$ cat config.mk
export PLATFORM = ihp-sg13g2
export DESIGN_NAME = breath_seq_ctrl
export DESIGN_NICKNAME = d
export VERILOG_FILES = /design/src/rtl/breath_pkg.sv /design/src/rtl/breath_timebase.sv /design/src/rtl/breath_seq_ctrl.sv
export SDC_FILE = /design/constraint.sdc
export NUM_CORES = 1
export LEC_CHECK = 0
export ABC_CLOCK_PERIOD_IN_PS = 1800
export BUFFER_PORTS_ARGS = -buffer_cell sg13g2_buf_2
export CAP_MARGIN = 10
export CORE_UTILIZATION = 40
export CTS_CLUSTER_DIAMETER = 50
export CTS_CLUSTER_SIZE = 6
export DETAILED_ROUTE_END_ITERATION = 7
export RECOVER_POWER = 100
export SYNTH_ARGS = -nofsm -noshare
export SYNTH_HDL_FRONTEND = slang
export SYNTH_SLANG_ARGS = --single-unit
$ cat constraint.sdc
create_clock -name sys_clk -period 1.8 [get_ports sys_clk]
set_input_delay 0.54 -clock sys_clk [delete_from_list [all_inputs] [get_ports sys_clk]]
set_output_delay 0.54 -clock sys_clk [all_outputs]
set_load 0.005 [all_outputs]
$ cat src/rtl/breath_pkg.sv
// Shared encodings for the breathing-LED sequencer: modes, FSM states, ramp phase.
package breath_pkg;

    localparam int unsigned CNT_W  = 10;
    localparam int unsigned DIV_W  = 6;
    localparam int unsigned MODE_W = 2;

    typedef enum logic [MODE_W-1:0] {
        MODE_SYNC  = 2'b00,
        MODE_CHASE = 2'b01,
        MODE_ON    = 2'b10,
        MODE_OFF   = 2'b11
    } mode_e;

    typedef enum logic {
        ST_IDLE = 1'b0,
        ST_RUN  = 1'b1
    } state_e;

    typedef enum logic {
        PH_UP   = 1'b0,
        PH_DOWN = 1'b1
    } phase_e;

endpackage

$ cat src/rtl/breath_timebase.sv
// PWM time base: clock divider to 1 us slots, and a slot counter spanning one 1 ms frame.
module breath_timebase
    import breath_pkg::*;
#(
    parameter logic [DIV_W-1:0] CNT_1US_MAX = 6'd49,
    parameter logic [CNT_W-1:0] CNT_1MS_MAX = 10'd999
) (
    input  logic             sys_clk,
    input  logic             sys_rst_n,
    input  logic             en,
    input  logic             clr,
    output logic             ms_tick_c,
    output logic [CNT_W-1:0] slot_cnt
);

    logic [DIV_W-1:0] slot_div_q, slot_div_d;
    logic [CNT_W-1:0] slot_cnt_q, slot_cnt_d;
    logic             us_tick;

    // Counters only move while enabled; a clear or disable parks them at zero.
    always_comb begin
        slot_div_d = slot_div_q;
        slot_cnt_d = slot_cnt_q;
        us_tick    = en && (slot_div_q == CNT_1US_MAX);
        ms_tick_c  = us_tick && (slot_cnt_q == CNT_1MS_MAX);
        if (clr || !en) begin
            slot_div_d = '0;
            slot_cnt_d = '0;
        end else if (us_tick) begin
            slot_div_d = '0;
            slot_cnt_d = ms_tick_c ? '0 : slot_cnt_q + CNT_W'(1);
        end else begin
            slot_div_d = slot_div_q + DIV_W'(1);
        end
    end

    always_ff @(posedge sys_clk or negedge sys_rst_n) begin
        if (!sys_rst_n) begin
            slot_div_q <= '0;
            slot_cnt_q <= '0;
        end else begin
            slot_div_q <= slot_div_d;
            slot_cnt_q <= slot_cnt_d;
        end
    end

    assign slot_cnt = slot_cnt_q;

endmodule

$ cat src/rtl/breath_seq_ctrl.sv
// Breathing-LED sequencer: run/idle FSM, shared triangle duty ramp and per-mode LED mapping.
module breath_seq_ctrl
    import breath_pkg::*;
#(
    parameter logic [DIV_W-1:0] CNT_1US_MAX = 6'd49,
    parameter logic [CNT_W-1:0] CNT_1MS_MAX = 10'd999,
    parameter logic [CNT_W-1:0] STEP_MAX    = 10'd999,
    parameter int unsigned      LED_NUM     = 4
) (
    input  logic               sys_clk,
    input  logic               sys_rst_n,
    input  logic               start_pulse,
    input  logic               stop_pulse,
    input  logic [MODE_W-1:0]  mode,
    output logic [LED_NUM-1:0] led_out,
    output logic               busy,
    output logic               cycle_done
);

    localparam int unsigned IDX_W = $clog2(LED_NUM);

    state_e             state_q, state_d;
    mode_e              mode_q, mode_d;
    phase_e             phase_q, phase_d;
    logic [CNT_W-1:0]   duty_q, duty_d;
    logic [IDX_W-1:0]   led_idx_q, led_idx_d;
    logic [LED_NUM-1:0] led_out_q, led_out_d;
    logic               busy_q, busy_d;
    logic               cycle_done_q, cycle_done_d;

    logic               start_run;
    logic               run;
    logic               tb_clr;
    logic               ms_tick_c;
    logic [CNT_W-1:0]   slot_cnt;
    logic               lit;

    assign run       = (state_q == ST_RUN);
    assign start_run = start_pulse && !stop_pulse;
    assign tb_clr    = (state_d != ST_RUN) || start_run;
    assign lit       = (slot_cnt < duty_q);

    breath_timebase #(
        .CNT_1US_MAX (CNT_1US_MAX),
        .CNT_1MS_MAX (CNT_1MS_MAX)
    ) u_timebase (
        .sys_clk   (sys_clk),
        .sys_rst_n (sys_rst_n),
        .en        (run),
        .clr       (tb_clr),
        .ms_tick_c (ms_tick_c),
        .slot_cnt  (slot_cnt)
    );

    // Stop dominates start; start while running is a full restart.
    always_comb begin
        state_d      = state_q;
        mode_d       = mode_q;
        phase_d      = phase_q;
        duty_d       = duty_q;
        led_idx_d    = led_idx_q;
        led_out_d    = '0;
        cycle_done_d = 1'b0;

        if (stop_pulse) begin
            state_d = ST_IDLE;
        end else if (start_pulse) begin
            state_d = ST_RUN;
        end
        busy_d = (state_d == ST_RUN);

        if (state_d != ST_RUN) begin
            phase_d   = PH_UP;
            duty_d    = '0;
            led_idx_d = '0;
        end else if (start_run) begin
            mode_d    = mode_e'(mode);
            phase_d   = PH_UP;
            duty_d    = '0;
            led_idx_d = '0;
        end else if (ms_tick_c) begin
            if (phase_q == PH_UP) begin
                duty_d = duty_q + CNT_W'(1);
                if (duty_q + CNT_W'(1) == STEP_MAX) begin
                    phase_d = PH_DOWN;
                end
            end else begin
                duty_d = duty_q - CNT_W'(1);
                if (duty_q == CNT_W'(1)) begin
                    // Breath cycle complete: new mode takes effect from the next frame.
                    phase_d      = PH_UP;
                    cycle_done_d = 1'b1;
                    mode_d       = mode_e'(mode);
                    if (mode_q == MODE_CHASE) begin
                        led_idx_d = (led_idx_q == IDX_W'(LED_NUM - 1)) ? '0
                                                                       : led_idx_q + IDX_W'(1);
                    end
                end
            end
        end

        if (run) begin
            case (mode_q)
                MODE_SYNC:  led_out_d = {LED_NUM{lit}};
                MODE_CHASE: led_out_d = LED_NUM'(lit) << led_idx_q;
                MODE_ON:    led_out_d = '1;
                default:    led_out_d = '0;
            endcase
        end
    end

    always_ff @(posedge sys_clk or negedge sys_rst_n) begin
        if (!sys_rst_n) begin
            state_q      <= ST_IDLE;
            mode_q       <= MODE_SYNC;
            phase_q      <= PH_UP;
            duty_q       <= '0;
            led_idx_q    <= '0;
            led_out_q    <= '0;
            busy_q       <= 1'b0;
            cycle_done_q <= 1'b0;
        end else begin
            state_q      <= state_d;
            mode_q       <= mode_d;
            phase_q      <= phase_d;
            duty_q       <= duty_d;
            led_idx_q    <= led_idx_d;
            led_out_q    <= led_out_d;
            busy_q       <= busy_d;
            cycle_done_q <= cycle_done_d;
        end
    end

    assign led_out    = led_out_q;
    assign busy       = busy_q;
    assign cycle_done = cycle_done_q;

endmodule
==> impl_metrics.json, run 1 <==
{
  "wl_mm": 6.882,
  "nWellTaps": 0,
  "rows": 26,
  "clockBufferDepth": 2,
  "cts_resized": 0,
  "io_pins": 12,
  "max_cap_viol_count": 0,
  "place_hpwl_mm": 5.176,
  "track_usage_pct": 5.350,
  "timing.setup.tns_ns": 0,
  "ant_nets": 0,
  "finalClockSkew_ns": 0.008993,
  "finalHoldViolations": 0,
  "grt_first_pass_wirelength_mm": 11.11,
  "status": "completed",
  "gp_congestion": 0.4497,
  "dieWidth_um": 136.3,
  "post-route-period-util_pct": 84.66,
  "vdd_drop_max_uv": 2528,
  "cts_tree": "done",
  "grt_pass1_vias": 1889,
  "num_antenna_cells": 0,
  "final_util_pct": 43.68,
  "syn_area_mm2": 0.004106,
  "grt_max_degree": 9,
  "insertion_delay_ns": 0.22,
  "max_freq_ghz": 0.6562,
  "crit_path_end_kind": "register",
  "slew_headroom_pct": 88.21,
  "cp.required_ns": 1.90,
  "detail_route.wl_per_cell_um": 23.25,
  "rsz0062_at_grt": "no",
  "crit_slowest_cell": "or4_1",
  "path_cells": "or4_1 > nor4_1 > nand4_1 > a21oi_1 > mux2_1",
  "synth_seq_area_share_pct": 44.15,
  "vias": 1949,
  "via_per_inst": 6.584,
  "postSynthCellCount": 265,
  "p_per_area_mw_per_mm2": 358.8,
  "worstHoldPathType": "reg2reg",
  "htreeDepth": 3,
  "syn2layout_area_growth_pct": 5.391,
  "portBuffers": 11,
  "final_nets": 301,
  "avgSynthCellArea_um2": 15.49,
  "start_kind": "register",
  "top_layer_used": "Metal4",
  "period_needed_ns": 1.524,
  "ys_types": 33,
  "total_leakage_power_nw": 358.3,
  "worst_slew_pin_slew_ns": 0.2955,
  "synth_seq_cells": 37,
  "wl_metal3_mm": 2.921,
  "fp.dieH_um": 136.3,
  "cts_setup_buffers": 0,
  "clk_pin_slew_ns": 0.04,
  "wl_metal2_mm": 3.577,
  "critical_path_class": "reg2reg",
  "drv_fanout": 0,
  "setup_viol": 0,
  "wl_metal4_um": 383,
  "crit_buf_inv": 0,
  "grt.overflow.total": 0,
  "drtPass1Iterations": 4,
  "hold_buffers": 0,
  "cp.arrival_ns": 1.63,
  "drive_above_1_share_pct": 4.392,
  "die_area_mm2": 0.01858,
  "coreArea_mm2": 0.009907,
  "drcViolationCount": 0,
  "synth_nets": 271,
  "drt_iter0_drc": 130,
  "yosys_warnings": 1,
  "clockRootBuffer": "buf_4",
  "start_util_pct": 41.45,
  "drv_slew": 0,
  "antenna_found_initial": 0,
  "cts_made_buffers": 9,
  "path_max_fanout": 6,
  "cts_sinks": 37,
  "slowest_delay_ns": 0.28,
  "critPathTopFamily": "simple AND/OR/NAND/NOR gates",
  "hold_ws_ns": 0.3233
}
## synth_stat cells (all sizes together)
cell type,n,area (um^2)
a21o,2,25.40
a21oi,18,168.7
a221oi,2,29.03
a22oi,4,43.39
and2,7,63.50
and3,4,50.80
and4,3,43.55
buf,13,121.6
dfrbpq,37,1813
inv,14,76.20
mux2,5,90.72
nand2,15,112.5
nand2b,13,117.9
nand3,8,72.58
nand3b,3,38.10
nand4,12,130.6
nor2,32,232.2
nor2b,9,81.65
nor3,10,97.98
nor4,7,108.9
o21ai,11,99.79
or2,4,36.29
or3,7,88.91
or4,4,58.06
xnor2,12,174.2
xor2,9,130.6
## per-layer routing
| metal | up-vias | track usage, % |
|---|---|---|
| Metal3 | 52 | 8.130 |
| Metal4 | 0 | 0.05092 |
| Metal2 | 889 | 13.90 |
| Metal1 | 1008 | - |
| Metal5 | - | 0 |
## kinds of logic (layout without fill, tap and decap cells)
logic type,Yosys count,in the layout,share of synthesized area [%]
compound gates,37,37,8.923
xor+xnor,21,21,7.424
buf+inv,27,58,4.817
flops,37,37,44.15
mux,5,5,2.210
simple gates,138,138,32.48
## where the power goes
part	total [mW]	internal (mW)	switching, mW
clock	0.379	0.188	0.191
combinational	0.0429	0.0155	0.0274
sequential	1.13	1.12	0.00878
total	1.55	1.33	0.227
## sequential cells by signal, indices dropped and copies added, names as in the netlist
name / count
led_idx_q: 2
mode_q: 2
led_out: 4
duty_q: 10
u_timebase.slot_cnt: 10
u_timebase.slot_div_q: 6
phase_q: 1
cycle_done: 1
busy: 1
## cell usage in the layout, fill, tap and decap left out, types with 7 or more instances in the layout
cell type / Yosys / final
and2_1: 7 / 7
nor3_1: 9 / 9
nor2_1: 32 / 32
nand3_1: 8 / 8
buf_1: 9 / 29
xnor2_1: 12 / 12
nand4_1: 12 / 12
dfrbpq_1: 37 / 37
a21oi_1: 17 / 18
nand2_1: 14 / 15
nor4_1: 4 / 7
buf_4: 1 / 9
o21ai_1: 11 / 11
or3_1: 7 / 7
nand2b_1: 13 / 13
xor2_1: 9 / 9
nor2b_1: 9 / 9
inv_1: 14 / 17
## cell type report
cell class	instances	area [um^2]
Fill cell	624	5579
Inverter	14	76.20
Sequential cell	37	1813
Multi-Input combinational cell	201	2054
Clock inverter	3	16.33
Clock buffer	9	130.6
Timing Repair Buffer	32	237.7
## per-stage QoR
| step | cell area, um^2 | setup WS (ns) | total power [mW] | std cells |
|---|---|---|---|---|
| 3_5_place_dp | 4237 | 0.3218 | 1.190 | 284 |
| 4_1_cts | 4384 | 0.3612 | 1.572 | 296 |
| 5_1_grt | 4327 | 0.1464 | 1.609 | 296 |
| 2_1_floorplan | 4106 | 0.5571 | 1.162 | 265 |
| 6_report | 4327 | 0.2760 | 1.553 | 296 |
| 3_3_place_gp | 4237 | 0.3545 | 1.189 | 284 |
## final timing paths
check,from,endpoint,slack [ns],cells past startpoint
worst max-delay path,duty_q[5],mode_q[0],0.28,5
worst min-delay path,mode_q[0],led_out[0],0.32,1
worst max register to register,duty_q[5],mode_q[0],0.28,5
worst min register to register,mode_q[0],led_out[0],0.32,1
max in group asynchronous,sys_rst_n,duty_q[4],0.85,2
min in group asynchronous,sys_rst_n,u_timebase.slot_cnt[4],0.65,1
## worst reg2reg max path, stage delays in order, from the launching register on
cell	delay, ns
dfrbpq_1	0.23
or4_1	0.28
nor4_1	0.27
nand4_1	0.25
a21oi_1	0.19
mux2_1	0.19
Note: power is estimated with default switching activity, not from simulation.
==> inputs of run 2 (changes only) <==
ABC_AREA = 1   (was default)
ABC_CLOCK_PERIOD_IN_PS = 1500   (was 1800)
clock period = 1.5 ns   (was 1.8 ns; I/O delays follow)
==> run 2 against run 1 <==
Effect of this change: first-iteration DRC count down 9.2%; clock power grew 20%; synthesized cell count rose by 3.8%; wire length decreased by 3.5%; synthesized area shrank 6.3%; critical path depth is 4 higher; non-clock buffer count is 3 lower.
==> impl_metrics.json, run 2 <==
{
  "path_cells": "inv_1 > nor4_2 > nand2_1 > nor2_2 > nand2_1 > o21ai_1 > a21oi_1 > o21ai_1 > o21ai_1",
  "synth_compound_area_share_pct": 11.98,
  "crit_top_cell": "o21ai_1",
  "start_util_pct": 41.77,
  "synth_nets": 281,
  "detail_route.wl_per_cell_um": 21.14,
  "track_usage_pct": 5.476,
  "postSynthCellCount": 275,
  "io_pins": 12,
  "synth_seq_cells": 37,
  "drcViolationCount": 0,
  "ys_top_cells_by_area": "dfrbpq_1 (47%), nand2_1 (8.1%), nor2_1 (6.2%)",
  "critical_path_class": "reg2reg",
  "portBuffers": 11,
  "synth_seq_area_share_pct": 47.12,
  "cts_sinks": 37,
  "drive_above_1_share_pct": 8.599,
  "syn_area_mm2": 0.003847,
  "syn2layout_area_growth_pct": 8.726,
  "crit_slowest_cell": "dfrbpq_1",
  "place_hpwl_mm": 5.186,
  "synth_xor_area_share_pct": 3.019,
  "rsz0062_at_grt": "no",
  "fillCellCount": 591,
  "coreArea_mm2": 0.009208,
  "yosys_warnings": 1,
  "drv_slew": 0,
  "synth_most_common_cell": "nand2_1",
  "avgSynthCellArea_um2": 13.99,
  "drtPass1Iterations": 4,
  "grt_first_pass_wirelength_mm": 10.95,
  "finalClockSkew_ns": 0.004901,
  "rows": 25,
  "hold_buffers": 0,
  "grt_pass1_vias": 1935,
  "p_per_area_mw_per_mm2": 450.3,
  "num_antenna_cells": 0,
  "slowest_delay_ns": 0.26,
  "synth_comb_area_leader": "simple AND/OR/NAND/NOR gates",
  "synth_flop_cell": "dfrbpq_1",
  "antenna_found_initial": 0,
  "finalHoldViolations": 0,
  "ys_types": 26,
  "fp.dieH_um": 133.1,
  "cp.arrival_ns": 1.49,
  "slew_headroom_pct": 90.06,
  "dpl_cell_area_mm2": 0.004044,
  "drt_iter0_drc": 118,
  "synth_top_cell_by_area": "dfrbpq_1",
  "gp_congestion": 0.4459,
  "max_freq_ghz": 0.7156,
  "crit_path_end_kind": "register",
  "setup_viol": 0,
  "timing.setup.tns_ns": 0,
  "start_kind": "register",
  "total_leakage_power_nw": 320.9,
  "cts_tree": "done",
  "worst_slew_pin_slew_ns": 0.2494,
  "post-route-period-util_pct": 93.17,
  "synth_mux_area_share_pct": 0,
  "wl_mm": 6.638,
  "period_needed_ns": 1.398,
  "cp.required_ns": 1.60,
  "nWellTaps": 0,
  "grt_max_degree": 9,
  "worstHoldPathType": "reg2reg",
  "clockBufferDepth": 2,
  "final_nets": 319,
  "status": "completed",
  "synth-simple-area-share_pct": 31.79,
  "vias": 1922,
  "grt.overflow.total": 0,
  "cts_made_buffers": 9,
  "synth_top_area_share_pct": 47.12,
  "htreeDepth": 3,
  "layout_common_cells": "nand2_1 (44), dfrbpq_1 (37), inv_1 (36), nor2_1 (34)",
  "max_cap_viol_count": 0,
  "mostFrequentLayoutCell": "nand2_1",
  "insertion_delay_ns": 0.22,
  "via_per_inst": 6.121,
  "dieWidth_um": 133.1,
  "ant_nets": 0,
  "clk_pin_slew_ns": 0.04,
  "clockRootBuffer": "buf_4",
  "final_area_mm2": 0.004182,
  "synth_common_cells": "nand2_1 (43), dfrbpq_1 (37), inv_1 (33), nor2_1 (33), a21oi_1 (25)",
  "die_area_mm2": 0.01771,
  "path_max_fanout": 8,
  "vdd_drop_max_uv": 6927,
  "drv_fanout": 0
}
run 2: changes by cell type in the layout (fill, tap and decap cells not counted), sizes merged, moves of 8 or more:
| cell | previous run | this run |
|---|---|---|
| inv | 17 | 41 |
| nand2 | 15 | 45 |
| nand2b | 13 | 1 |
| nor3 | 10 | 20 |
| o21ai | 11 | 22 |
| xor2 | 9 | 1 |
run 2: cells by family (layout without fill, tap and decap cells):
family / after synthesis / count (layout)
AO/OA/AOI/OAI: 50 / 50
flip-flops: 37 / 37
AND/OR/NAND/NOR: 140 / 140
buffers and inverters: 40 / 79
XOR/XNOR: 8 / 8
run 2: through the flow:
| step | power, mW | hold slack, ns | worst slack [ns] | utilization [%] | std cells |
|---|---|---|---|---|---|
| 6_report | 1.883 | 0.2934 | 0.1025 | 45.42 | 314 |
| 5_1_grt | 1.947 | 0.3195 | 0.0007893 | 45.42 | 314 |
| 4_1_cts | 1.904 | 0.2945 | 0.1207 | 45.52 | 311 |
| 3_5_place_dp | 1.450 | 0.2804 | 0.08250 | 43.92 | 299 |
| 3_3_place_gp | 1.450 | 0.2750 | 0.1155 | 43.92 | 299 |
| 2_1_floorplan | 1.411 | 0.2595 | 0.1906 | - | 275 |
run 2: path summary, 6_finish.rpt:
path	startpoint	endpoint	slack, ns	cells past startpoint
setup / recovery	duty_q[3]	duty_q[8]	0.10	9
hold / removal	u_timebase.slot_div_q[0]	u_timebase.slot_div_q[0]	0.29	1
setup reg to reg	duty_q[3]	duty_q[8]	0.10	9
hold reg to reg	u_timebase.slot_div_q[0]	u_timebase.slot_div_q[0]	0.29	1
max in group asynchronous	sys_rst_n	u_timebase.slot_div_q[4]	0.45	3
min in group asynchronous	sys_rst_n	u_timebase.slot_cnt[5]	0.49	1
run 2: layout make-up:
class                           count  area, um^2  area share, %
Clock inverter                      3       16.33         0.3905
Sequential cell                    37        1813          43.34
Timing Repair Buffer               29       217.7          5.206
Inverter                           38       219.5          5.249
Clock buffer                        9       130.6          3.124
Multi-Input combinational cell    198        1785          42.69
run 2: where the power goes:
group	total (mW)	internal, mW	switching, mW
sequential	1.36	1.35	0.00584
combinational	0.0705	0.0215	0.0490
clock	0.454	0.226	0.228
total	1.88	1.60	0.283
run 2: repair_timing:
item,4_1_cts,5_1_grt
setup endpoints to repair,0,2
setup buffers,0,3
resized for setup,0,2
run 2: metal layers:
| metal | wire length [um] | vias up | GRT usage [%] |
|---|---|---|---|
| Metal4 | 192 | 0 | 0 |
| Metal5 | 0 | - | 0 |
| Metal1 | - | 1023 | - |
| Metal2 | 3521 | 864 | 13.77 |
| Metal3 | 2924 | 35 | 8.731 |
run 2: critical path: cells and delay by family, from the launching register on:
family / cells / cell delay [ns]
AOI/OAI and AO/OA: 4 / 0.40
and+or+nand+nor: 4 / 0.49
buffers and inverters: 1 / 0.12
DFF: 1 / 0.26
==> inputs of run 3 (changes only) <==
ABC_CLOCK_PERIOD_IN_PS = 1740   (was 1500)
BUFFER_PORTS_ARGS = -buffer_cell sg13g2_buf_1   (was -buffer_cell sg13g2_buf_2)
clock period = 1.74 ns   (was 1.5 ns; I/O delays follow)
==> run 3 against run 2 <==
Effect of this change: cell count fell by 1.9%; wire length rose by 1.2%; clock power decreased by 13%; via count grew 0.42%; die area stayed put; utilization decreased by 0.91 points; hold slack got worse by 0.0023 ns; worst setup slack gained 0.13 ns; cell area shrank 2.0%; combinational power is 13% lower; largest power group unchanged.
==> impl_metrics.json, run 3 (synthesis gave the netlist of run 2 again) <==
{
  "crit_slowest_cell": "dfrbpq_1",
  "final_nets": 313,
  "timing.setup.tns_ns": 0,
  "num_antenna_cells": 0,
  "drtPass1Iterations": 4,
  "grt_max_degree": 9,
  "final_area_mm2": 0.004099,
  "status": "completed",
  "p_clk_share_pct": 24.3,
  "grt.overflow.total": 0,
  "grt_pass1_vias": 1927,
  "drv_fanout": 0,
  "rows": 25,
  "post-route-period-util_pct": 86.69,
  "vdd_drop_max_uv": 4208,
  "clockRootBuffer": "buf_4",
  "p_total_mw": 1.628,
  "portBuffers": 11,
  "worstRegToRegCells": 9,
  "p_sw_share_pct": 15.25,
  "pwr-share-seq_pct": 72.0,
  "hold_depth": 1,
  "gp_congestion": 0.4463,
  "max_cap_viol_count": 0,
  "total_leakage_power_nw": 328.1,
  "worst_slack_ns": 0.2317,
  "antenna_found_initial": 0,
  "multiInputGateArea_mm2": 0.001760,
  "dieWidth_um": 133.1,
  "setup_viol": 0,
  "critical_path_class": "reg2reg",
  "rsz0062_at_grt": "no",
  "clk_pin_slew_ns": 0.04,
  "drive_above_1_share_pct": 5.844,
  "wl_mm": 6.716,
  "grt_first_pass_wirelength_mm": 11.07,
  "mostFrequentLayoutCell": "nand2_1",
  "hold_buffers": 0,
  "vias": 1930,
  "cts_made_buffers": 9,
  "layout_common_cells": "nand2_1 (43), inv_1 (38), dfrbpq_1 (37), nor2_1 (35), a21oi_1 (25)",
  "drv_slew": 0,
  "start_util_pct": 41.77,
  "switching_power_uw": 248.3,
  "insertion_delay_ns": 0.23,
  "cp.required_ns": 1.84,
  "worst_slew_pin_slew_ns": 0.2744,
  "detail_route.wl_per_cell_um": 21.81,
  "cts_setup_buffers": 0,
  "crit_top_cell": "o21ai_1",
  "path_max_fanout": 8,
  "fp.dieH_um": 133.1,
  "placed_cells": 296,
  "max_freq_ghz": 0.6630,
  "wl_metal3_mm": 2.830,
  "drcViolationCount": 0,
  "via_per_inst": 6.266,
  "place_ws_ns": 0.2082,
  "fillCellCount": 589,
  "syn2layout_area_growth_pct": 6.557,
  "period_needed_ns": 1.508,
  "path_cells": "inv_1 > nor4_1 > nand2_1 > nor2_1 > nand2_1 > o21ai_1 > a21oi_1 > o21ai_1 > o21ai_1",
  "cts_resized": 0,
  "hold_ws_ns": 0.2912,
  "place_hpwl_mm": 5.138,
  "crit_buf_inv": 1,
  "cts_tree": "done",
  "track_usage_pct": 5.533,
  "start_kind": "register",
  "clockBufferDepth": 2,
  "wl_metal2_mm": 3.590,
  "cts_sinks": 37,
  "die_area_mm2": 0.01771,
  "final_cell_count_no_fill": 308,
  "worst-path-stages": 9,
  "finalHoldViolations": 0,
  "cp.arrival_ns": 1.61,
  "ant_nets": 0,
  "p_per_area_mw_per_mm2": 397.1,
  "drt_iter0_drc": 208,
  "internal_power_mw": 1.379,
  "final_util_pct": 44.51,
  "pwr-share-comb_pct": 3.8,
  "worstHoldPathType": "reg2reg",
  "finalClockSkew_ns": 0.006403,
  "slowest_delay_ns": 0.26,
  "wl_metal4_um": 286,
  "io_pins": 12,
  "crit_path_end_kind": "register",
  "critPathTopFamily": "simple AND/OR/NAND/NOR gates",
  "htreeDepth": 3,
  "dpl_cell_area_mm2": 0.004015,
  "nWellTaps": 0,
  "slew_headroom_pct": 89.06,
  "register_area_mm2": 0.001813,
  "coreArea_mm2": 0.009208
}
==> run 3: changes by cell type in the layout (fill, tap and decap cells not counted), sizes merged <==
cell / delta
buf: -6
==> run 3: final timing paths <==
check | start | to | slack (ns)
setup / recovery | duty_q[3] | duty_q[8] | 0.23
hold / removal | u_timebase.slot_div_q[0] | u_timebase.slot_div_q[0] | 0.29
setup reg to reg | duty_q[3] | duty_q[8] | 0.23
hold reg to reg | u_timebase.slot_div_q[0] | u_timebase.slot_div_q[0] | 0.29
max in group asynchronous | sys_rst_n | u_timebase.slot_cnt[7] | 0.73
min in group asynchronous | sys_rst_n | u_timebase.slot_cnt[5] | 0.64
==> run 3: layout make-up <==
type	count	share of cell area, %
Clock inverter	3	0.3984
Clock buffer	9	3.187
Sequential cell	37	44.22
Multi-Input combinational cell	198	42.94
Inverter	38	5.179
Timing Repair Buffer	23	4.073
==> run 3: power by group through the flow <==
stage               sequential (mW)  clock, mW  combinational, mW
floorplan                      1.19          0             0.0307
global placement               1.19          0             0.0632
detailed placement             1.19          0             0.0644
CTS                            1.17      0.410             0.0649
global route                   1.17      0.441             0.0711
finish                         1.17      0.395             0.0613
==> run 3: per-layer routing <==
metal   track usage, %  vias to the layer above  part of all wire, %
Metal5               0                        -                 0.13
Metal4          0.2657                        2                  4.3
Metal3           8.529                       48                   42
Metal2           14.03                      872                   53
Metal1               -                     1008                    -
